--- src/rtl/display_pkg.sv ---
// Shared mode encoding and stored screen images for the display frame mux.
// Images are 16x16; row r is a 16-bit word whose bit c is column c.
package display_pkg;

  typedef enum logic [2:0] {
    MODE_NONE  = 3'd0,
    MODE_GAME  = 3'd1,
    MODE_COVER = 3'd2,
    MODE_START = 3'd3,
    MODE_OVER  = 3'd4,
    MODE_WIN   = 3'd5
  } mode_e;

  localparam int IMG_DIM = 16;

  // Index 0 is the top row, listed first.
  typedef logic [0:IMG_DIM-1][IMG_DIM-1:0] img_t;

  localparam img_t COVER_IMG = {
    16'hffff, 16'hffff, 16'h0003, 16'h0003, 16'h3ffb, 16'h3ffb, 16'h300b, 16'h37eb,
    16'h37eb, 16'h300b, 16'h3ffb, 16'h3ffb, 16'h0003, 16'h0003, 16'hffff, 16'hffff
  };

  localparam img_t START_IMG = {
    16'h0000, 16'h0000, 16'h1c3c, 16'h2242, 16'h2040, 16'h1c3c, 16'h0242, 16'h2242,
    16'h1c3c, 16'h0000, 16'h7ffe, 16'h4002, 16'h4002, 16'h7ffe, 16'h0000, 16'h0000
  };

  localparam img_t OVER_IMG = {
    16'h0000, 16'h0000, 16'h0000, 16'h3c3c, 16'h4242, 16'h4242, 16'h4242, 16'h3c3c,
    16'h0000, 16'h4242, 16'h2424, 16'h1818, 16'h1818, 16'h2424, 16'h4242, 16'h0000
  };

  localparam img_t WIN_IMG = {
    16'h0000, 16'h0000, 16'h4bd2, 16'h4a52, 16'h4a52, 16'h5a5a, 16'h6666, 16'h4242,
    16'h0000, 16'h0ff0, 16'h1008, 16'h2004, 16'h2004, 16'h1008, 16'h0ff0, 16'h0000
  };

  // Rows past the image and non-image modes read as blank.
  function automatic logic [IMG_DIM-1:0] image_row(input mode_e m, input int r);
    logic [IMG_DIM-1:0] row;
    row = '0;
    if (r >= 0 && r < IMG_DIM) begin
      case (m)
        MODE_COVER: row = COVER_IMG[r[3:0]];
        MODE_START: row = START_IMG[r[3:0]];
        MODE_OVER:  row = OVER_IMG[r[3:0]];
        MODE_WIN:   row = WIN_IMG[r[3:0]];
        default:    row = '0;
      endcase
    end
    return row;
  endfunction

endpackage

--- src/rtl/display_wipe_ctrl.sv ---
// Row-wipe sequencer: decides which rows get written on each frame tick.
// Outside a wipe every row is refreshed each tick.
module display_wipe_ctrl
  import display_pkg::*;
#(
  parameter int ROWS        = 16,
  parameter int WIPE_EN     = 1,
  parameter int WIPE_FRAMES = 2
) (
  input  logic            clk,
  input  logic            rst_n,
  input  logic            frame_tick,
  input  logic            commit,
  output logic [ROWS-1:0] row_we,
  output logic            wipe_busy
);

  localparam int RW = (ROWS > 1) ? $clog2(ROWS) : 1;
  localparam int FW = $clog2(WIPE_FRAMES + 1);
  localparam logic [FW-1:0] FC_LAST  = FW'(WIPE_FRAMES - 1);
  localparam logic [RW-1:0] ROW_LAST = RW'(ROWS - 1);

  logic [RW-1:0] wipe_row;
  logic [FW-1:0] frame_cnt;

  always_comb begin
    row_we = '1;
    if (commit) begin
      if (WIPE_EN != 0) row_we = ROWS'(1);
    end else if (wipe_busy) begin
      row_we = '0;
      if (frame_cnt == FC_LAST) row_we[wipe_row] = 1'b1;
    end
  end

  always_ff @(posedge clk or negedge rst_n) begin
    if (!rst_n) begin
      wipe_row  <= '0;
      frame_cnt <= '0;
      wipe_busy <= 1'b0;
    end else if (frame_tick) begin
      if (commit) begin
        // A commit mid-wipe restarts the sweep from the top.
        frame_cnt <= '0;
        if (WIPE_EN != 0) begin
          wipe_row  <= RW'(1);
          wipe_busy <= 1'b1;
        end
      end else if (wipe_busy) begin
        if (frame_cnt == FC_LAST) begin
          frame_cnt <= '0;
          if (wipe_row == ROW_LAST) begin
            wipe_row  <= '0;
            wipe_busy <= 1'b0;
          end else begin
            wipe_row <= wipe_row + 1'b1;
          end
        end else begin
          frame_cnt <= frame_cnt + 1'b1;
        end
      end
    end
  end

endmodule

--- src/rtl/display_frame_mux.sv ---
// Selects live game frame or a stored screen for the LED scan driver,
// switching only on frame ticks with optional row wipe and blink.
module display_frame_mux
  import display_pkg::*;
#(
  parameter int ROWS         = 16,
  parameter int COLS         = 16,
  parameter int WIPE_EN      = 1,
  parameter int WIPE_FRAMES  = 2,
  parameter int BLINK_FRAMES = 16
) (
  input  logic                 clk,
  input  logic                 rst_n,
  input  logic                 frame_tick,
  input  logic                 sel_game,
  input  logic                 sel_cover,
  input  logic                 sel_start,
  input  logic                 sel_over,
  input  logic                 sel_win,
  input  logic                 blink_en,
  input  logic [ROWS*COLS-1:0] game_frame,
  output logic [ROWS*COLS-1:0] led_frame,
  output logic [2:0]           cur_mode,
  output logic                 wipe_busy
);

  localparam int BW = $clog2(BLINK_FRAMES + 1);
  localparam logic [BW-1:0] BC_LAST = BW'(BLINK_FRAMES - 1);

  mode_e                      cur_q;
  mode_e                      req;
  mode_e                      src_mode;
  logic                       commit;
  logic                       blink_act;
  logic                       blank;
  logic [BW-1:0]              blink_cnt;
  logic                       blink_phase;
  logic [ROWS-1:0]            row_we;
  logic [ROWS-1:0][COLS-1:0]  row_src;
  logic [ROWS-1:0][COLS-1:0]  led_q;
  logic [COLS+IMG_DIM-1:0]    img_ext;

  always_comb begin
    req = cur_q;
    if (sel_game)       req = MODE_GAME;
    else if (sel_cover) req = MODE_COVER;
    else if (sel_start) req = MODE_START;
    else if (sel_over)  req = MODE_OVER;
    else if (sel_win)   req = MODE_WIN;
  end

  assign commit    = frame_tick && (req != cur_q);
  // On a commit tick the incoming mode already drives the written rows.
  assign src_mode  = commit ? req : cur_q;
  assign blink_act = blink_en && (cur_q == MODE_OVER || cur_q == MODE_WIN) && !wipe_busy;
  assign blank     = !commit && blink_act && blink_phase;

  display_wipe_ctrl #(
    .ROWS        (ROWS),
    .WIPE_EN     (WIPE_EN),
    .WIPE_FRAMES (WIPE_FRAMES)
  ) u_wipe (
    .clk        (clk),
    .rst_n      (rst_n),
    .frame_tick (frame_tick),
    .commit     (commit),
    .row_we     (row_we),
    .wipe_busy  (wipe_busy)
  );

  // Images are zero-extended/truncated to the matrix width.
  always_comb begin
    row_src = '0;
    img_ext = '0;
    for (int r = 0; r < ROWS; r++) begin
      if (src_mode == MODE_GAME) begin
        row_src[r] = game_frame[r*COLS +: COLS];
      end else begin
        img_ext    = {{COLS{1'b0}}, image_row(src_mode, r)};
        row_src[r] = img_ext[COLS-1:0];
      end
    end
  end

  always_ff @(posedge clk or negedge rst_n) begin
    if (!rst_n) begin
      cur_q       <= MODE_NONE;
      blink_cnt   <= '0;
      blink_phase <= 1'b0;
      led_q       <= '0;
    end else if (frame_tick) begin
      if (commit) begin
        cur_q       <= req;
        blink_cnt   <= '0;
        blink_phase <= 1'b0;
      end else if (blink_act) begin
        if (blink_cnt == BC_LAST) begin
          blink_cnt   <= '0;
          blink_phase <= ~blink_phase;
        end else begin
          blink_cnt <= blink_cnt + 1'b1;
        end
      end else if (!blink_en) begin
        blink_cnt <= '0;
      end
      for (int r = 0; r < ROWS; r++) begin
        if (row_we[r]) led_q[r] <= blank ? '0 : row_src[r];
      end
    end
  end

  assign led_frame = led_q;
  assign cur_mode  = cur_q;

endmodule

--- config.mk ---
export PLATFORM = ihp-sg13g2
export DESIGN_NAME = display_frame_mux
export DESIGN_NICKNAME = d
export VERILOG_FILES = /design/src/rtl/display_pkg.sv /design/src/rtl/display_wipe_ctrl.sv /design/src/rtl/display_frame_mux.sv
export SDC_FILE = /design/constraint.sdc
export NUM_CORES = 1
export LEC_CHECK = 0
export ABC_CLOCK_PERIOD_IN_PS = 1500
export BUFFER_PORTS_ARGS = -buffer_cell sg13g2_buf_2
export CAP_MARGIN = 0
export CORE_UTILIZATION = 46
export CTS_CLUSTER_DIAMETER = 120
export DETAILED_ROUTE_END_ITERATION = 10
export PLACE_DENSITY_LB_ADDON = 0.08
export SLEW_MARGIN = 30
export SYNTH_ARGS = -nofsm -noshare
export SYNTH_HDL_FRONTEND = slang
export SYNTH_SLANG_ARGS = --single-unit
--- constraint.sdc ---
create_clock -name clk -period 1.5 [get_ports clk]
set_input_delay 0.075 -clock clk [delete_from_list [all_inputs] [get_ports clk]]
set_output_delay 0.075 -clock clk [all_outputs]
set_load 0.01 [all_outputs]
--- ihp-sg13g2_excerpts/config.mk ---
# From ihp-sg13g2/config.mk (excerpt)
# The design's config.mk overrides what is set with ?=.
export DONT_USE_CELLS += \
sg13g2_lgcp_1 \
sg13g2_sighold \
sg13g2_slgcp_1 \
sg13g2_dfrbp_2
export MIN_ROUTING_LAYER    ?= Metal2
export MAX_ROUTING_LAYER    ?= Metal5
--- ihp-sg13g2_excerpts/tech.lef ---
# From ihp-sg13g2/lef/sg13g2_tech.lef (excerpt)
LAYER Metal2
  TYPE ROUTING ;
  DIRECTION VERTICAL ;
  PITCH 0.48 ;
  WIDTH 0.20 ;
END Metal2
LAYER Metal3
  TYPE ROUTING ;
  DIRECTION HORIZONTAL ;
  PITCH 0.42 ;
  WIDTH 0.20 ;
END Metal3
LAYER Metal4
  TYPE ROUTING ;
  DIRECTION VERTICAL ;
  PITCH 0.48 ;
  WIDTH 0.20 ;
END Metal4
LAYER Metal5
  TYPE ROUTING ;
  DIRECTION HORIZONTAL ;
  PITCH 0.42 ;
  WIDTH 0.20 ;
END Metal5
# From ihp-sg13g2/lef/sg13g2_stdcell.lef (excerpt)
SITE CoreSite
  CLASS CORE ;
  SIZE 0.48 BY 3.78 ;
END CoreSite
--- ihp-sg13g2_excerpts/setRC.tcl ---
# From ihp-sg13g2/setRC.tcl (excerpt)
# Resistance in kohm and capacitance in pF, per um of wire. Final timing uses extracted values instead.
set_layer_rc -layer Metal2 -resistance 2.53519E-03 -capacitance 1.69121E-04
set_layer_rc -layer Metal3 -resistance 1.54329E-03 -capacitance 1.82832E-04
set_layer_rc -layer Metal4 -resistance 6.31424E-04 -capacitance 1.66454E-04
set_layer_rc -layer Metal5 -resistance 6.84051E-04 -capacitance 8.57431E-05
set_wire_rc -signal -resistance 2.07259E-03 -capacitance 1.73072E-04
set_wire_rc -clock -resistance 2.48603E-03 -capacitance 1.44812E-04
--- ihp-sg13g2_excerpts/cells.lib ---
/* Excerpt of the cell library that the flow read, with its values unchanged. It holds, for a
   selection of cell families, the type with the most instances after synthesis. It also covers part
   of the worst setup path after layout. Delay tables are given for some arcs of that path, cut to
   the rows and columns near its slews and loads. Of an arc's conditions, only those that set its
   delay on the path are kept. Other cells, attributes and tables are omitted. */
/* ihp-sg13g2/lib/sg13g2_stdcell_typ_1p20V_25C.lib */
library (sg13g2_stdcell_typ_1p20V_25C) {
  delay_model : table_lookup;
  capacitive_load_unit (1,pf);
  leakage_power_unit : "1pW";
  time_unit : "1ns";
  voltage_unit : "1V";
  nom_temperature : 25;
  nom_voltage : 1.2;
  operating_conditions (sg13g2_stdcell_typ_1p20V_25C) {
    process : 1;
    temperature : 25;
    voltage : 1.2;
  }
  lu_table_template (TIMING_DELAY_7x7ds1) {
    variable_1 : input_net_transition;
    variable_2 : total_output_net_capacitance;
  }
  cell (sg13g2_a22oi_1) {
    area : 10.8486;
    pin (Y) {
      direction : "output";
      function : "!((A1*A2)+(B1*B2))";
      max_capacitance : 0.3;
      timing () {
        related_pin : "A2";
        timing_sense : negative_unate;
        timing_type : combinational;
        when : "(A1 * B1)";
        cell_rise (TIMING_DELAY_7x7ds1) {
          index_1 ("0.0186, 0.0966, 0.174");
          index_2 ("0.001, 0.0234, 0.039");
          values ( \
            "0.0613914, 0.19217, 0.281642", \
            "0.0914372, 0.225951, 0.315976", \
            "0.110246, 0.254308, 0.345001" \
          );
        }
      }
    }
    pin (A1) {
      direction : "input";
      capacitance : 0.00310361;
    }
    pin (A2) {
      direction : "input";
      capacitance : 0.00309569;
    }
    pin (B1) {
      direction : "input";
      capacitance : 0.00303787;
    }
    pin (B2) {
      direction : "input";
      capacitance : 0.00301539;
    }
  }
  cell (sg13g2_buf_16) {
    area : 45.36;
    pin (X) {
      direction : "output";
      function : "A";
      max_capacitance : 4.8;
      timing () {
        related_pin : "A";
        timing_sense : positive_unate;
        timing_type : combinational;
        cell_rise (TIMING_DELAY_7x7ds1) {
          index_1 ("0.0186, 0.0966");
          index_2 ("0.001, 0.3744");
          values ( \
            "0.0559696, 0.129942", \
            "0.09361, 0.168776" \
          );
        }
      }
    }
    pin (A) {
      direction : "input";
      capacitance : 0.0170499;
    }
  }
  cell (sg13g2_dfrbpq_1) {
    area : 48.9888;
    cell_leakage_power : 510.516;
    pin (Q) {
      direction : "output";
      function : "IQ";
      max_capacitance : 0.3;
      timing () {
        related_pin : "CLK";
        timing_sense : non_unate;
        timing_type : rising_edge;
        cell_rise (TIMING_DELAY_7x7ds1) {
          index_1 ("0.0186, 0.0966");
          index_2 ("0.001, 0.0234, 0.039");
          values ( \
            "0.156312, 0.221556, 0.264872", \
            "0.193883, 0.259702, 0.303134" \
          );
        }
      }
    }
    pin (CLK) {
      direction : "input";
      capacitance : 0.00276968;
    }
    pin (D) {
      direction : "input";
      capacitance : 0.00141962;
    }
    pin (RESET_B) {
      direction : "input";
      capacitance : 0.00508666;
    }
    ff (IQ,IQN) {
      clear : "RESET_B'";
      clocked_on : "CLK";
      next_state : "D";
    }
  }
  cell (sg13g2_inv_1) {
    area : 5.4432;
    cell_leakage_power : 63.0032;
    pin (Y) {
      direction : "output";
      function : "!(A)";
      max_capacitance : 0.3;
    }
    pin (A) {
      direction : "input";
      capacitance : 0.00286745;
    }
  }
  cell (sg13g2_nand2_1) {
    area : 7.2576;
    cell_leakage_power : 81.2456;
    pin (Y) {
      direction : "output";
      function : "!(A*B)";
      max_capacitance : 0.3;
    }
    pin (A) {
      direction : "input";
      capacitance : 0.00288593;
    }
    pin (B) {
      direction : "input";
      capacitance : 0.00297812;
    }
  }
  cell (sg13g2_nand3b_1) {
    area : 12.7008;
    pin (Y) {
      direction : "output";
      function : "!(!A_N*B*C)";
      max_capacitance : 0.3;
      timing () {
        related_pin : "A_N";
        timing_sense : positive_unate;
        timing_type : combinational;
        cell_rise (TIMING_DELAY_7x7ds1) {
          index_1 ("0.0186, 0.0966");
          index_2 ("0.001, 0.0234");
          values ( \
            "0.0549079, 0.1195", \
            "0.088347, 0.153572" \
          );
        }
      }
    }
    pin (A_N) {
      direction : "input";
      capacitance : 0.00222256;
    }
    pin (B) {
      direction : "input";
      capacitance : 0.00297309;
    }
    pin (C) {
      direction : "input";
      capacitance : 0.00298984;
    }
  }
  cell (sg13g2_o21ai_1) {
    area : 9.072;
    cell_leakage_power : 126.64;
    pin (Y) {
      direction : "output";
      function : "!((A1+A2)*B1)";
      max_capacitance : 0.3;
      timing () {
        related_pin : "B1";
        timing_sense : negative_unate;
        timing_type : combinational;
        when : "(!A1 * A2)";
        cell_fall (TIMING_DELAY_7x7ds1) {
          index_1 ("0.0186, 0.0966");
          index_2 ("0.001, 0.0234");
          values ( \
            "0.0305325, 0.125421", \
            "0.0513187, 0.164905" \
          );
        }
      }
    }
    pin (A1) {
      direction : "input";
      capacitance : 0.00337155;
    }
    pin (A2) {
      direction : "input";
      capacitance : 0.0033406;
    }
    pin (B1) {
      direction : "input";
      capacitance : 0.00320963;
    }
  }
}
# The excerpt's cells in the synthesized netlist
[synth_cells_by_type] cell="dfrbpq_1" count=272 area_um2=13325.0
[synth_cells_by_type] cell="nand2_1" count=262 area_um2=1901.5
[synth_cells_by_type] cell="o21ai_1" count=205 area_um2=1859.8
[synth_cells_by_type] cell="inv_1" count=125 area_um2=680.4
[synth_cells_by_type] cell="a22oi_1" count=98 area_um2=1063.2
[synth_cells_by_type] cell="nand3b_1" count=13 area_um2=165.1
[synth_cells_by_type] cell="types not in the excerpt (25)" count=491 area_um2=5056.7
[synth_cells_by_type] cell="all cells" count=1466 area_um2=24051.6

# Cell delays on the worst setup path of the routed design
# Loads are pin plus wire capacitance. Wire resistance can move a delay away from a plain table lookup.
[layout_path_start] path_type="register -> register" launch_clk_at_ns=0.3105
[layout_arcs] cell="dfrbpq_1" arc="CLK -> Q" edge_in_out="rise -> rise" input_wire_delay_ns=0.0000 input_slew_ns=0.0262 load_cap_pF=0.0071 arc_delay_ns=0.1777
[layout_arcs] cell="o21ai_1" arc="B1 -> Y" edge_in_out="rise -> fall" input_wire_delay_ns=0.0000 input_slew_ns=0.0392 load_cap_pF=0.0038 arc_delay_ns=0.0486
[layout_arcs] cell="a21o_1" arc="A2 -> X" edge_in_out="fall -> fall" input_wire_delay_ns=0.0000 input_slew_ns=0.0463 load_cap_pF=0.0082 arc_delay_ns=0.1323
[layout_arcs] cell="a22oi_1" arc="A2 -> Y" edge_in_out="fall -> rise" input_wire_delay_ns=0.0001 input_slew_ns=0.0414 load_cap_pF=0.0160 arc_delay_ns=0.1585
[layout_arcs] cell="nand2b_1" arc="B -> Y" edge_in_out="rise -> fall" input_wire_delay_ns=0.0002 input_slew_ns=0.1673 load_cap_pF=0.0080 arc_delay_ns=0.1125
[layout_arcs] cell="buf_1" arc="A -> X" edge_in_out="fall -> fall" input_wire_delay_ns=0.0001 input_slew_ns=0.0734 load_cap_pF=0.0038 arc_delay_ns=0.0826
[layout_arcs] cell="buf_2" arc="A -> X" edge_in_out="fall -> fall" input_wire_delay_ns=0.0000 input_slew_ns=0.0235 load_cap_pF=0.0168 arc_delay_ns=0.0844
[layout_arcs] cell="a22oi_1" arc="B2 -> Y" edge_in_out="fall -> rise" input_wire_delay_ns=0.0001 input_slew_ns=0.0376 load_cap_pF=0.0142 arc_delay_ns=0.1346
[layout_arcs] cell="buf_2" arc="A -> X" edge_in_out="rise -> rise" input_wire_delay_ns=0.0001 input_slew_ns=0.1539 load_cap_pF=0.0123 arc_delay_ns=0.1292
[layout_arcs] cell="buf_8" arc="A -> X" edge_in_out="rise -> rise" input_wire_delay_ns=0.0002 input_slew_ns=0.0408 load_cap_pF=0.0638 arc_delay_ns=0.0906
[layout_arcs] cell="buf_16" arc="A -> X" edge_in_out="rise -> rise" input_wire_delay_ns=0.0018 input_slew_ns=0.0443 load_cap_pF=0.0430 arc_delay_ns=0.0766
[layout_arcs] cell="nand3b_1" arc="A_N -> Y" edge_in_out="rise -> rise" input_wire_delay_ns=0.0003 input_slew_ns=0.0253 load_cap_pF=0.0051 arc_delay_ns=0.0697
[layout_arcs] cell="buf_4" arc="A -> X" edge_in_out="rise -> rise" input_wire_delay_ns=0.0000 input_slew_ns=0.0481 load_cap_pF=0.0292 arc_delay_ns=0.1096
[layout_arcs] cell="nand3_1" arc="A -> Y" edge_in_out="rise -> fall" input_wire_delay_ns=0.0005 input_slew_ns=0.0452 load_cap_pF=0.0047 arc_delay_ns=0.0758
[layout_path_end] arrival_ns=1.7968 t_required_ns=1.6771 setup_slack_ns=-0.1197

==> results.toml <==
[outcome]
status = "finished with violations"
violations = "negative setup slack"

[place]
dp.cells = 2210
gp_congestion = 0.592
hpwl_um = 60600
place_area_sq_um = 31200
portBuffers = 524

[critical_path]
critical_path_class = "reg -> reg"
start_kind = "flop"
regToRegSetupSlack_ns = -0.12
crit_fanout = 8
slowest_delay_ns = 0.18
critical-path-top-delay-family = "buffers and inverters"
end_kind = "flop"
crit_start = "cur_mode[1]$_DFFE_PN0P_"
required_ns = 1.68
reg2reg_from = "cur_mode[1]$_DFFE_PN0P_"
slowest_stage = "dfrbpq_1"
crit_buf_inv = 6
critPathArrivalTime_ns = 1.80
crit_chain = "o21ai_1, a21o_1, a22oi_1, nand2b_1, buf_1, buf_2, a22oi_1, buf_2, buf_8, buf_16, nand3b_1, buf_4, nand3_1"

[global_route]
globalRoute.busiestLayer = "Metal2"
grt_pass1_vias = 14900
antenna_found_initial = 0
metal4_usage_pct = 0.862
grt_pass1_wl_um = 116000
grtUsageTotal_pct = 14.6
grt_max_degree = 9
grt_remaining_overflow = 0
metal3_usage_pct = 23.0
gr-usage-metal2_pct = 36.1

[finish]
stdcell_count = 2514
n_antenna_cell = 0
nNetsFinal = 2775
syn2layout_area_growth_pct = 61.8
final_util_pct = 75.3
drive_gt1_share_pct = 35.0
layout_common_cells = "buf_2 (585), dfrbpq_1 (271), nand2_1 (225)"
stdcell_area_sq_um = 38900
layout_commonest_cell = "buf_2"

[power]
p_int_mw = 16.3
p_leak_nw = 1220
clockPowerShare_pct = 32.5
p_sw_mw = 3.94
design_power_total_mw = 20.2
power_frac_comb_pct = 16.6
p_sw_share_pct = 19.5
peakVddDrop_mv = 9.57
power_frac_seq_pct = 50.8
p_per_area_nw_per_um2 = 519

[sta]
fin_crit_sh_pct = 108
max_freq_mhz = 617
fin_crit_ns = 1.62
tightest_slew_ns = 0.312
hold_viol_final = 0
finalWorstSetupSlack_ns = -0.120
drv_fanout = 0
relSlewSlack_pct = 87.6
rsz0062_at_grt = "yes"
skew_ns = 0.00893
finalSetupViolCount = 219
slew_violations = 0

[floorplanning]
coreArea_sq_um = 51700
taps = 0
fp.dieH_um = 264
row_count = 60
io_pins = 525
start_util_pct = 46.5
die_w_um = 264
die_area_sq_um = 69500

[logic_synthesis]
avgSynthCellArea_sq_um = 16.4
synthCells = 1466
synth_nets = 1731
yosysWarnings = 1
ys_ff_latch = 272
syn_area_sq_um = 24100
synthFlopType = "dfrbpq_1"
ys_seq_area_share_pct = 55.4
ys_types = 31

[flow_run]
maxCapViolCount = 0

[cts]
clock_path_buffers = 3
cts-buffers-inserted = 43
cts_tree = "done"
path_clk_slew_ns = 0.03
cts-htree-levels = 3
cts_sinks = 272
cts_root_buf = "buf_8"
clk_latency_ns = 0.31

[routing]
wl_per_cell_um = 33.2
drt-initial-drc-count = 1054
via_per_inst = 5.99
num_vias = 15100
drc = 0
wl_um = 83500
ant_nets = 0
dr.pass1.iters = 5

[min_path]
min_from = "game_frame[145]"
min_path_type = "in -> reg"
-- cells by family (layout without fill, tap and decap cells) --
kind of cell,after synthesis,after routing,share of synthesized area [%]
AOI/OAI and AO/OA,413,413,17.3
and+or+nand+nor,531,531,18.6
buffers and inverters,250,1298,8.66
DFF,272,272,55.4
-- state kept, by name (all words and copies together) (netlist names) --
name              flops
u_wipe.wipe_busy      1
blink_cnt             5
u_wipe.frame_cnt      2
u_wipe.wipe_row       4
blink_phase           1
cur_mode              3
led_frame           256
-- stage by stage --
step | setup slack, ns | TNS, ns | hold WS, ns
6_report | -0.120 | -10.50 | 0.0226
4_1_cts | -0.0434 | -0.589 | -0.0476
3_5_place_dp | -0.216 | -22.79 | 0.243
3_3_place_gp | -0.212 | -19.81 | 0.240
5_1_grt | -0.261 | -41.64 | 0.00118
2_1_floorplan | 0.0117 | 0 | 0.172
-- path summary, 6_finish.rpt --
path                                         endpoint  cells past startpoint
hold reg to reg              blink_cnt[4]$_DFFE_PN0P_                      1
hold / removal             led_frame[145]$_DFFE_PN0P_                      4
setup / recovery            led_frame[53]$_DFFE_PN0P_                     13
setup reg to reg            led_frame[53]$_DFFE_PN0P_                     13
min in group asynchronous  led_frame[183]$_DFFE_PN0P_                      2
max in group asynchronous   led_frame[68]$_DFFE_PN0P_                      5
-- synthesized netlist by cell type, types with 3 or more instances --
| library cell | n | area [sq um] |
|---|---|---|
| buf_4 | 16 | 232 |
| a21o_1 | 52 | 660 |
| buf_8 | 18 | 425 |
| nor3_1 | 9 | 81.6 |
| o21ai_1 | 205 | 1860 |
| inv_1 | 125 | 680 |
| nand2_2 | 4 | 43.5 |
| and2_1 | 36 | 327 |
| nand2b_1 | 41 | 372 |
| nor2_1 | 26 | 189 |
| a21oi_1 | 47 | 426 |
| nor4_1 | 6 | 65.3 |
| nor2b_1 | 31 | 281 |
| nor3_2 | 3 | 49.0 |
| and3_1 | 6 | 76.2 |
| nor2_2 | 10 | 109 |
| nand2_1 | 262 | 1900 |
| nand3b_1 | 13 | 165 |
| dfrbpq_1 | 272 | 13300 |
| nand3_1 | 70 | 635 |
| a22oi_1 | 98 | 1060 |
| a221oi_1 | 11 | 160 |
| or2_1 | 5 | 45.4 |
| buf_2 | 47 | 426 |
| buf_1 | 44 | 319 |
-- power by group through the flow --
stage	Sequential (mW)	Combinational, mW	Clock (mW)
floorplan	10.4	1.00	0
global placement	10.3	2.27	0
detailed placement	10.3	2.30	0
CTS	10.2	2.69	6.54
global route	10.3	3.56	6.82
finish	10.3	3.36	6.57
-- worst reg2reg max path, stage delays in order, from the launching register on --
cell	delay [ns]
dfrbpq_1	0.18
o21ai_1	0.05
a21o_1	0.13
a22oi_1	0.16
nand2b_1	0.11
buf_1	0.08
buf_2	0.08
a22oi_1	0.13
buf_2	0.13
buf_8	0.09
buf_16	0.08
nand3b_1	0.07
buf_4	0.11
nand3_1	0.08
-- area by class of cell --
| class | instances | area [sq um] |
|---|---|---|
| fillers | 2106 | 12800 |
| multi-input cells | 944 | 8990 |
| flip-flops and latches | 272 | 13300 |
| inverters | 125 | 682 |
| repair buffers | 1124 | 13900 |
| clock buffers | 49 | 2030 |
-- layer usage --
metal   vias up  part of all wire (%)  wire (um)
Metal5        -                 0.056         47
Metal4        7                   4.9       4120
Metal3      551                    43      35900
Metal2     7244                    52      43400
Metal1     7260                     -          -
-- timing repair --
action / CTS / global route
hold buffers: 193 / 4
endpoints found under the setup margin: 201 / 259
setup buffers: 15 / 51
endpoints found under the hold margin: 194 / 4
resized for setup: 23 / 204
pin swaps: 73 / 183
Note: power is estimated with default switching activity, not from simulation.
